===== config.mk =====
export PLATFORM = asap7
export DESIGN_NAME = reg_write_arbiter
export DESIGN_NICKNAME = d
export VERILOG_FILES = /design/src/rtl/reg_write_arbiter.sv
export SDC_FILE = /design/constraint.sdc
export NUM_CORES = 1
export LEC_CHECK = 0
export BUFFER_PORTS_ARGS = -buffer_cell BUFx2_ASAP7_75t_R
export CAP_MARGIN = 5
export CORE_MARGIN = 2
export CORE_UTILIZATION = 49
export CORNER = WC
export DETAILED_ROUTE_END_ITERATION = 8
export PLACE_DENSITY = 0.93
export SYNTH_ARGS = -nofsm -noshare
export SYNTH_HDL_FRONTEND = slang
export SYNTH_SLANG_ARGS = --single-unit

===== constraint.sdc =====
# times in ps, capacitances in fF
create_clock -name clk -period 420 [get_ports clk]
set_input_delay 21 -clock clk [delete_from_list [all_inputs] [get_ports clk]]
set_output_delay 21 -clock clk [all_outputs]
set_load 0.5 [all_outputs]

===== src/rtl/reg_write_arbiter.sv =====
// Two-requester round-robin write-port arbiter with locked multi-beat ownership,
// driving a single registered write port into a 32x32 register bank.
module reg_write_arbiter #(
  parameter int DATA_W = 32,
  parameter int ADDR_W = 5
) (
  input  logic              clk,
  input  logic              reset,
  input  logic              req0_valid,
  input  logic [ADDR_W-1:0] req0_addr,
  input  logic [DATA_W-1:0] req0_data,
  input  logic              req0_lock,
  output logic              req0_ready,
  input  logic              req1_valid,
  input  logic [ADDR_W-1:0] req1_addr,
  input  logic [DATA_W-1:0] req1_data,
  input  logic              req1_lock,
  output logic              req1_ready,
  output logic              wr_en,
  output logic [ADDR_W-1:0] wr_addr,
  output logic [DATA_W-1:0] wr_data,
  output logic [1:0]        owner
);

  typedef enum logic [1:0] {
    IDLE = 2'b00,
    OWN0 = 2'b01,
    OWN1 = 2'b10
  } state_e;

  state_e              state_q, state_d;
  logic                last_q, last_d;
  logic                grant0, grant1;
  logic                wr_en_q, wr_en_d;
  logic [ADDR_W-1:0]   wr_addr_q, wr_addr_d;
  logic [DATA_W-1:0]   wr_data_q, wr_data_d;

  // Grant/next-state logic; ready is gated by reset so nothing transfers while held.
  always_comb begin
    grant0  = 1'b0;
    grant1  = 1'b0;
    state_d = state_q;
    last_d  = last_q;
    unique case (state_q)
      IDLE: begin
        grant0 = req0_valid && (!req1_valid || last_q);
        grant1 = req1_valid && (!req0_valid || !last_q);
      end
      OWN0:    grant0 = req0_valid;
      OWN1:    grant1 = req1_valid;
      default: state_d = IDLE;
    endcase
    if (!reset) begin
      grant0 = 1'b0;
      grant1 = 1'b0;
    end
    if (grant0) begin
      state_d = req0_lock ? OWN0 : IDLE;
      last_d  = 1'b0;
    end else if (grant1) begin
      state_d = req1_lock ? OWN1 : IDLE;
      last_d  = 1'b1;
    end
  end

  // Write port: register 0 is hardwired zero, so its beats update addr/data but not enable.
  always_comb begin
    wr_en_d   = 1'b0;
    wr_addr_d = wr_addr_q;
    wr_data_d = wr_data_q;
    if (grant0) begin
      wr_en_d   = (req0_addr != '0);
      wr_addr_d = req0_addr;
      wr_data_d = req0_data;
    end else if (grant1) begin
      wr_en_d   = (req1_addr != '0);
      wr_addr_d = req1_addr;
      wr_data_d = req1_data;
    end
  end

  always_ff @(posedge clk or negedge reset) begin
    if (!reset) begin
      state_q   <= IDLE;
      last_q    <= 1'b1;
      wr_en_q   <= 1'b0;
      wr_addr_q <= '0;
      wr_data_q <= '0;
    end else begin
      state_q   <= state_d;
      last_q    <= last_d;
      wr_en_q   <= wr_en_d;
      wr_addr_q <= wr_addr_d;
      wr_data_q <= wr_data_d;
    end
  end

  assign req0_ready = grant0;
  assign req1_ready = grant1;
  assign wr_en      = wr_en_q;
  assign wr_addr    = wr_addr_q;
  assign wr_data    = wr_data_q;
  assign owner      = state_q;

endmodule


## Yosys cells after proc, flatten, opt, wreduce, memory -nomap -nowiden

Cells that the tools add are included.

| word-level totals | value |
|---|---|
| register bits | 41 |
| input port bits | 80 |
| output and inout port bits | 42 |
| word-level logic and storage cells | 37 |

| cells by class | value |
|---|---|
| equal/unequal tests | 3 |
| mux-type cells | 17 |
| reduce and logical (&&, ||, !) cells | 12 |

Operator list:

| kind | count |
|---|---|
| $mux W32 | 2 |
| $mux W5 | 2 |
| $reduce_bool A5 Y1 | 2 |
| $mux W2 | 4 |
| $mux W1 | 7 |
| $pmux W1 S2 | 2 |
| $logic_not A1 Y1 | 3 |
| $ne A3 B1 Y1 const B | 1 |
| $reduce_or A3 Y1 | 1 |
| $eq A2 B1 Y1 const B | 1 |
| $eq A2 B2 Y1 const B | 1 |
| $logic_and A1 B1 Y1 | 2 |
| $logic_not A2 Y1 | 1 |
| $logic_or A1 B1 Y1 | 2 |
| $reduce_bool A2 Y1 | 1 |

## Logic depth before layout (Yosys ltp)

Gate-level depths: netlist (run 1).

| depth | value |
|---|---|
| depth in word-level cells | 7 |
| depth in mapped cells | 6 |
| depth with buffers taken out | 3 |

## Worst setup path before layout (run 1)

OpenSTA, ideal clock, no wires.

| timing path | value |
|---|---|
| path type | flip-flop to flip-flop |
| start | register state_q[0] (netlist: owner[0]) |
| end | register wr_data_q[16] (netlist: wr_data[16]) |
| setup time | 35.4 ps |
| arrival | 312.3 ps |
| data required time | 384.6 ps |
| setup slack | 72.3 ps |
| cell stages (with the launch flop) | 5 |
| period minus slack after synthesis | 347.7 ps |
| cells stage by stage | DFFASRHQNx1 NAND3x1 BUFx2 AND3x1 AO221x2 |

| between the ends | value |
|---|---|
| cells in the longest elaborated chain, start to end | 4 |
| elaborated cells between the ends (all ways) | 9 |
| classes of those cells | 2 x eq/ne; 5 x mux; 2 x reduce/logical |

Ends and longest elaborated chain:

| item | RTL line | text |
|---|---|---|
| from (decl) | 31 | `state_e state_q, state_d;` |
| from (signal assigned) | 90 | `state_q <= state_d;` |
| $eq A2 B1 Y1, or another cell as far along | 44 | `unique case (state_q)` |
| $pmux W1 S2 | 44 |  |
| $mux W1 | 53 | `if (!reset) begin` |
| $mux W32 or $reduce_bool A2 Y1 (tied branches) | n/a |  |
| to (signal assigned) | 94 | `wr_data_q <= wr_data_d;` |
| to (decl) | 36 | `logic [DATA_W-1:0] wr_data_q, wr_data_d;` |

Parallel ways exist; a longest one is shown, timed or not.
A chain may end at the register's enable or synchronous reset.

## Worst setup path after layout (run 1)

| timing path | value |
|---|---|
| start | register state_q[0] (netlist: owner[0]) |
| end | register wr_data_q[9] (netlist: wr_data[9]) |

Same word-level chain as after synthesis.

==> results_dict.tcl, run 1 <==
set metrics [dict create \
    dp_cells 456 \
    fin_crit_ps 419 \
    die_area_um2 157 \
    n_antenna_cell 0 \
    synthFlopType "DFFASRHQNx1" \
    worstPathCellList "BUFx2 > AO22x2 > NAND2x2 > BUFx3 > AO221x2 > BUFx2" \
    num_rows 31 \
    crit_fanout 18 \
    cp_slowest_cell "DFFASRHQNx1" \
    yosysTopAreaCellShare_pct 43.5 \
    final_area_um2 55.4 \
    clk_pin_slew_ps 64 \
    grt-ovfl-total 0 \
    yosys-top-cells-area "DFFASRHQNx1 (43%), AO221x2 (10%), AOI211x1 (6.8%)" \
    synth.cell_area_um2 35.8 \
    wl_per_cell_um 2.11 \
    globalplace.congestion 0.553 \
    drv_cap 0 \
    htree_levels 2 \
    finalHoldViolations 0 \
    dieHeight_um 12.5 \
    synth_top_area_cell "DFFASRHQNx1" \
    slew_viol_final 0 \
    cts_buffers 5 \
    synth_cell_types 23 \
    gr-usage-m4_pct 2.81 \
    io_buffers 121 \
    initial_core_util_pct 50.4 \
    track_usage_pct 9.02 \
    syn-instance-count 245 \
    tightest_slew_ps 179 \
    cts_buffer_depth 2 \
    vias_per_cell 6.55 \
    yosysWarnings 1 \
    ir_drop_uv 2900 \
    io_pins 122 \
    totalWireLength_mm 1.22 \
    drive_gt1_share_pct 55.6 \
    final.setup.tns_ps 0 \
    nets 593 \
    rsz0062_at_grt "true" \
    slowest_delay_ps 123 \
    critPathKind "reg2reg" \
    yosysMostFrequentCell "INVx1" \
    route.antenna.remaining_nets 0 \
    clkSinkCount 41 \
    grt_use_m2_pct 17.0 \
    cts_tree "done" \
    status "complete, no violations" \
    end_kind "register" \
    area_growth_pct 55.0 \
    first_global_vias 3519 \
    path_buf_inv 3 \
    drc 0 \
    p_leak_nw 517 \
    holdWs_ps 5.54 \
    p_per_area_nw_per_um2 8910 \
    avgSynthCellArea_um2 0.146 \
    cp_common_cell "BUFx2" \
    grt_busiest_layer "M3" \
    max-slew-margin-rel_pct 44.1 \
    worst_hold_path_type "in2reg" \
    period_share_pct 99.7 \
    fmax_mhz 2390 \
    critPathTopFamily "buffers and inverters" \
    placed_area_um2 46.6 \
    cp_data_arrival_time_ps 476 \
    synth-seq-cells 41 \
    ys_seq_area_share_pct 43.5 \
    grtUsagem3_pct 18.9 \
    cts-root-buf "BUFx2" \
    async_reset_ff_share_pct 100 \
    cp.required_ps 478 \
    dr.pass1.iters 4 \
    grt_max_degree 30 \
    coreArea_um2 71.0 \
    die-width_um 12.5 \
    synth_top_cells_by_count "INVx1 (55), DFFASRHQNx1 (41), AND3x1 (26)" \
    start_kind "register" \
    dp_hpwl_um 812 \
    dr.first_iter.drc_count 117 \
    finalSetupViolCount 0 \
    insertion_delay_ps 82 \
    grt_first_pass_wirelength_mm 1.84 \
    skew_ps 8.13 \
    stdcell_count 576 \
    via_count 3771 \
]
-- worst reg2reg max path, stage delays in order (launching register included) --
cell         delay, ps
DFFASRHQNx1        123
BUFx2               51
AO22x2              52
NAND2x2             20
BUFx3               56
AO221x2             64
BUFx2               28
-- final timing paths --
| kind | from | endpoint | slack [ps] | cells after the start |
|---|---|---|---|---|
| hold / removal | req0_lock | owner[0] | 6 | 4 |
| hold reg to reg | wr_data[28] | wr_data[28] | 108 | 2 |
| min in group asynchronous | reset | wr_data[18] | 25 | 4 |
| setup reg to reg | owner[0] | wr_data[9] | 1 | 6 |
| max in group asynchronous | reset | wr_data[6] | 302 | 4 |
| setup / recovery | owner[0] | wr_data[9] | 1 | 6 |
-- flip-flops by register name (all words and copies together) (netlist names) --
| signal | count |
|---|---|
| wr_addr | 5 |
| wr_data | 32 |
| last_q | 1 |
| wr_en | 1 |
| owner | 2 |
-- timing repair --
action,in CTS,in global routing
gates cloned,1,0
endpoints found under the setup margin,2,25
setup buffers,1,4
hold endpoints to repair,51,3
resized for setup,2,3
hold buffers,101,5
-- metal layers --
layer  wire length [µm]  part of all wire, %
M6                    0                    0
M5                  109                  9.0
M3                  606                   50
M4                  158                   13
M7                    0                    0
M2                  341                   28
-- cell usage in the layout, fill, tap and decap left out --
cell	netlist	layout
INVx1	55	55
AND2x2	1	1
NAND3x1	1	1
INVx3	0	2
INVx2	1	1
DFFASRHQNx1	41	41
AND4x1	14	14
BUFx5	0	1
AOI211x1	14	14
OA211x2	1	1
BUFx2	8	241
AND3x1	26	26
AO32x1	1	1
TIEHIx1	1	41
BUFx6f	10	1
AO22x2	1	1
BUFx3	5	6
NAND2x2	1	1
AOI22x1	15	15
OA21x2	5	6
OR5x1	2	2
INVx6	0	1
AO221x2	23	23
NAND2x1	1	1
AO21x1	17	17
-- cell families (layout without fill, tap and decap cells) --
group,Yosys count,count (layout),synth area share (%)
AOI/OAI and AO/OA,77,78,29.9
buffers and inverters,80,308,14.1
DFF,41,41,43.5
other,1,41,0.122
and+or+nand+nor,46,46,12.4
-- metrics by stage --
step	setup WS [ps]	power [mW]	util [%]
2_1_floorplan	72.3	0.320	-
3_3_place_gp	60.3	0.385	65.6
3_5_place_dp	55.3	0.389	65.6
4_1_cts	4.04	0.481	77.2
5_1_grt	-6.01	0.513	78.1
6_report	1.45	0.494	78.1
-- where the power goes --
part	total (mW)	internal (mW)	leakage [nW]	switching [mW]
sequential	0.175	0.152	99.2	0.0233
combinational	0.274	0.152	409	0.121
clock	0.0455	0.0129	8.96	0.0326
-- layout make-up --
cell class,instances,area (µm²)
inverters,56,2.46
well taps,62,1.81
tie cells,41,1.79
multi-input cells,124,15.2
clock inverters,3,0.262
clock buffers,5,0.365
repair buffers,244,18.0
fillers,314,15.5
flip-flops and latches,41,15.5
Note: power is estimated with default switching activity, not from simulation.
==> run 2, diff against run 1 <==
--- a/config.mk
+++ b/config.mk
@@ -12,6 +12,7 @@
 export CORNER = WC
 export DETAILED_ROUTE_END_ITERATION = 8
 export PLACE_DENSITY = 0.93
+export REMOVE_ABC_BUFFERS = 1
 export SYNTH_ARGS = -nofsm -noshare
 export SYNTH_HDL_FRONTEND = slang
 export SYNTH_SLANG_ARGS = --single-unit
==> run 2 against run 1 <==
Non-clock buffer count decreased by 8. Critical path depth decreased by 2. Clock skew increased by 0.42 ps. Combinational power decreased by 7.7%.
==> results_dict.tcl, run 2 (same netlist as run 1, synthesis figures left out) <==
set metrics [dict create \
    dr.pass1.iters 4 \
    nets 585 \
    max-slew-margin-rel_pct 59.7 \
    route.antenna.remaining_nets 0 \
    grt_max_degree 36 \
    area_growth_pct 53.7 \
    clkSinkCount 41 \
    status "complete, no violations" \
    via_count 3657 \
    tightest_slew_ps 129 \
    cts-root-buf "BUFx2" \
    p_per_area_nw_per_um2 8660 \
    p_total_uw 476 \
    crit_fanout 35 \
    period_share_pct 97.1 \
    dp_cells 457 \
    fin_crit_ps 408 \
    drive_gt1_share_pct 54.9 \
    io_pins 122 \
    dp_hpwl_um 813 \
    coreArea_um2 71.0 \
    dieHeight_um 12.5 \
    end_kind "output pin" \
    rsz0062_at_grt "false" \
    finalHoldViolations 0 \
    vias_per_cell 6.44 \
    io_buffers 121 \
    routed-wl-m3_um 554 \
    grt-ovfl-total 0 \
    globalplace.congestion 0.549 \
    holdWs_ps 1.81 \
    utilization_pct 77.5 \
    first_global_vias 3534 \
    wl_m4_um 161 \
    skew_ps 8.54 \
    layout_commonest_cell "BUFx2" \
    cts_tree "done" \
    cts_buffers 5 \
    worst_slack_ps 12.2 \
    placed_area_um2 46.7 \
    layout.cells.most_common_list "BUFx2 (236), INVx1 (55), DFFASRHQNx1 (41), TIEHIx1 (41), AND3x1 (26)" \
    start_kind "register" \
    ir_drop_uv 2680 \
    cp_data_arrival_time_ps 387 \
    finalSetupViolCount 0 \
    drc 0 \
    grt_first_pass_wirelength_mm 1.83 \
    dr.first_iter.drc_count 135 \
    die_area_um2 157 \
    cts_buffer_depth 2 \
    critPathKind "reg2out" \
    p_leak_nw 509 \
    wl_per_cell_um 2.08 \
    die-width_um 12.5 \
    initial_core_util_pct 50.4 \
    final.setup.tns_ps 0 \
    fmax_mhz 2450 \
    insertion_delay_ps 82 \
    n_antenna_cell 0 \
    dp_slack_ps 49.3 \
    final_area_um2 55.0 \
    cp.required_ps 399 \
    track_usage_pct 8.87 \
    rr_worst_depth 5 \
    rrSetupSlack_ps 20 \
    clk_pin_slew_ps 60 \
    totalWireLength_mm 1.18 \
    htree_levels 2 \
    num_rows 31 \
    wirelength_m2_um 359 \
    stdcell_count 568 \
    slew_viol_final 0 \
    drv_cap 0 \
    worst_hold_path_type "in2reg" \
    largest_reg_flops 32 \
    hold_depth 4 \
]
-- run 2: cell count changes in the layout (fill, tap and decap cells not counted) --
cell	delta
BUFx3	-3
INVx3	-1
BUFx8	+1
BUFx5	-1
BUFx2	-5
INVx6	-1
BUFx6f	+2
-- run 2: layer usage --
| metal | GRT usage [%] | up-vias | share of wire (%) |
|---|---|---|---|
| M2 | 16.7 | 1868 | 30 |
| M1 | - | 1351 | - |
| M3 | 17.9 | 349 | 47 |
| M5 | 4.88 | 2 | 9.0 |
| M7 | 0 | - | 0 |
| M4 | 4.07 | 87 | 14 |
| M6 | 0 | 0 | 0 |
-- run 2: final cells by class --
class                           instances  area, µm²
Sequential cell                        41       15.5
Tap cell                               62       1.81
Inverter                               56       2.46
Timing Repair Buffer                  236       17.5
Multi-Input combinational cell        124       15.2
Fill cell                             294       16.0
Tie cell                               41       1.79
Clock inverter                          1     0.0729
Clock buffer                            7      0.612
-- run 2: path summary, 6_finish.rpt --
path	startpoint	endpoint
min in group asynchronous	reset	wr_data[19]
max in group asynchronous	reset	last_q
worst max register to register	owner[0]	wr_data[22]
worst min-delay path	req0_data[19]	wr_data[19]
worst min register to register	wr_data[2]	wr_data[2]
worst max-delay path	last_q	req0_ready
-- run 2: power breakdown --
group	switching, mW	internal [mW]	total [mW]
clock network	0.0294	0.0184	0.0479
logic	0.116	0.137	0.253
registers	0.0228	0.152	0.175
total	0.168	0.307	0.476
-- run 2: timing repair --
action / CTS / global route
resized for setup: 0 / 1
endpoints found under the hold margin: 67 / 3
hold buffers: 95 / 3
gates cloned: 1 / 0
setup buffers: 4 / 0
setup endpoints to repair: 2 / 1
-- run 2: worst max-delay path, stage by stage, from the launching register on --
cell and delay [ps]:
DFFASRHQNx1 129, NAND3x1 44, BUFx6f 55, AND2x2 41, BUFx2 26
==> run 3, diff against run 2 <==
--- a/config.mk
+++ b/config.mk
@@ -5,7 +5,7 @@
 export SDC_FILE = /design/constraint.sdc
 export NUM_CORES = 1
 export LEC_CHECK = 0
-export BUFFER_PORTS_ARGS = -buffer_cell BUFx2_ASAP7_75t_R
+export BUFFER_PORTS_ARGS = -buffer_cell BUFx3_ASAP7_75t_R
 export CAP_MARGIN = 5
 export CORE_MARGIN = 2
 export CORE_UTILIZATION = 49
==> run 3 against run 2 <==
Die area stayed put. Worst setup slack worse by 1.0 ps. Via count is 1.3% higher. Power is 9.5% higher. Largest cell class unchanged. Largest power group unchanged. Worst hold slack better by 5.8 ps. Final cell count is 0.18% lower.
==> results_dict.tcl, run 3 (same netlist as run 1, synthesis figures left out) <==
set metrics [dict create \
    routed-wl-m3_um 578 \
    first_global_vias 3585 \
    seq_area_um2 15.5 \
    layout_commonest_cell "BUFx3" \
    n_fill_cell 307 \
    multi_input_area_um2 15.2 \
    die_area_um2 157 \
    cts_tree "done" \
    top_layer_used "M5" \
    layout.cells.most_common_list "BUFx3 (122), BUFx2 (115), INVx1 (55)" \
    io_buffers 121 \
    p_leak_nw 576 \
    coreArea_um2 71.0 \
    critPathKind "reg2out" \
    p_per_area_nw_per_um2 9160 \
    track_usage_pct 9.01 \
    grt-ovfl-total 0 \
    dr.pass1.iters 4 \
    largest_reg_flops 32 \
    dp_hpwl_um 807 \
    io_pins 122 \
    num_rows 31 \
    end_kind "output pin" \
    final.setup.tns_ps 0 \
    worst_slack_ps 11.2 \
    dp_slack_ps 53.0 \
    route.antenna.remaining_nets 0 \
    finalHoldViolations 0 \
    wirelength_m2_um 357 \
    cts_buffers 5 \
    dieHeight_um 12.5 \
    grt_first_pass_wirelength_mm 1.88 \
    n_antenna_cell 0 \
    period_share_pct 97.3 \
    clk_pin_slew_ps 58 \
    dr.first_iter.drc_count 147 \
    cts-root-buf "BUFx2" \
    totalWireLength_mm 1.20 \
    fmax_mhz 2450 \
    globalplace.congestion 0.545 \
    cp_slowest_cell "DFFASRHQNx1" \
    via_count 3704 \
    grt_max_degree 55 \
    utilization_pct 80.2 \
    worst_hold_path_type "in2reg" \
    cp.required_ps 399 \
    drc 0 \
    cts_buffer_depth 2 \
    area_growth_pct 59.0 \
    clkSinkCount 41 \
    max-slew-margin-rel_pct 41.0 \
    p_total_uw 521 \
    start_kind "register" \
    htree_levels 2 \
    drive_gt1_share_pct 54.9 \
    ir_drop_uv 2840 \
    wl_per_cell_um 2.12 \
    slew_viol_final 0 \
    initial_core_util_pct 50.4 \
    crit_fanout 21 \
    die-width_um 12.5 \
    cp_data_arrival_time_ps 388 \
    finalSetupViolCount 0 \
    slowest_delay_ps 127 \
    holdWs_ps 7.57 \
    insertion_delay_ps 80 \
    status "complete, no violations" \
    worstPathCellList "AND3x1 > BUFx5 > AND2x2 > BUFx3" \
    drv_cap 0 \
    fin_crit_ps 409 \
    vias_per_cell 6.53 \
    skew_ps 7.76 \
    nets 584 \
    wl_m4_um 166 \
    tightest_slew_ps 189 \
]
[run 3: path summary, 6_finish.rpt]
| kind | start | end | slack [ps] | depth (start not counted) |
|---|---|---|---|---|
| max | owner[1] | req0_ready | 11 | 4 |
| min | req0_lock | owner[0] | 8 | 4 |
| max reg2reg | owner[0] | wr_data[22] | 15 | 6 |
| min reg2reg | wr_data[2] | wr_data[2] | 110 | 2 |
| max in group asynchronous | reset | wr_data[27] | 309 | 3 |
| min in group asynchronous | reset | wr_data[19] | 13 | 3 |
[run 3: area by class of cell]
cell class | count | area share [%]
inverters | 56 | 4.33
repair buffers | 235 | 33.8
flip-flops and latches | 41 | 27.3
tie cells | 41 | 3.15
multi-input cells | 124 | 26.8
clock buffers | 8 | 1.49
well taps | 62 | 3.18
[run 3: per-layer routing]
| layer | vias to the layer above | global-route usage (%) |
|---|---|---|
| M2 | 1919 | 17.5 |
| M4 | 86 | 4.07 |
| M1 | 1349 | - |
| M5 | 0 | 4.45 |
| M7 | - | 0 |
| M3 | 350 | 18.1 |
| M6 | 0 | 0 |
[run 3: worst max-delay path: cells and delay by family (launching register included)]
family / cells / cell delay [ps]
buf+inv: 2 / 75
simple gates: 2 / 97
flops: 1 / 127
[run 3: power by group]
group	leakage [nW]	switching [mW]	internal, mW
Clock	14.1	0.0301	0.0270
Sequential	99.2	0.0242	0.152
Combinational	462	0.119	0.168
[run 3: what timing repair did]
| action | in CTS | in global routing |
|---|---|---|
| gates resized for setup | 0 | 3 |
| setup endpoints to repair | 2 | 1 |
| gates cloned | 1 | 0 |
| hold buffers | 100 | 0 |
| endpoints found under the hold margin | 47 | 0 |
| setup buffers | 2 | 1 |
[run 3: per-stage QoR]
step	instances	instance area (µm²)
floorplan	261	34.9
global placement	455	48.4
detailed placement	455	48.4
CTS	566	56.7
global route	567	56.9
finish	567	56.9
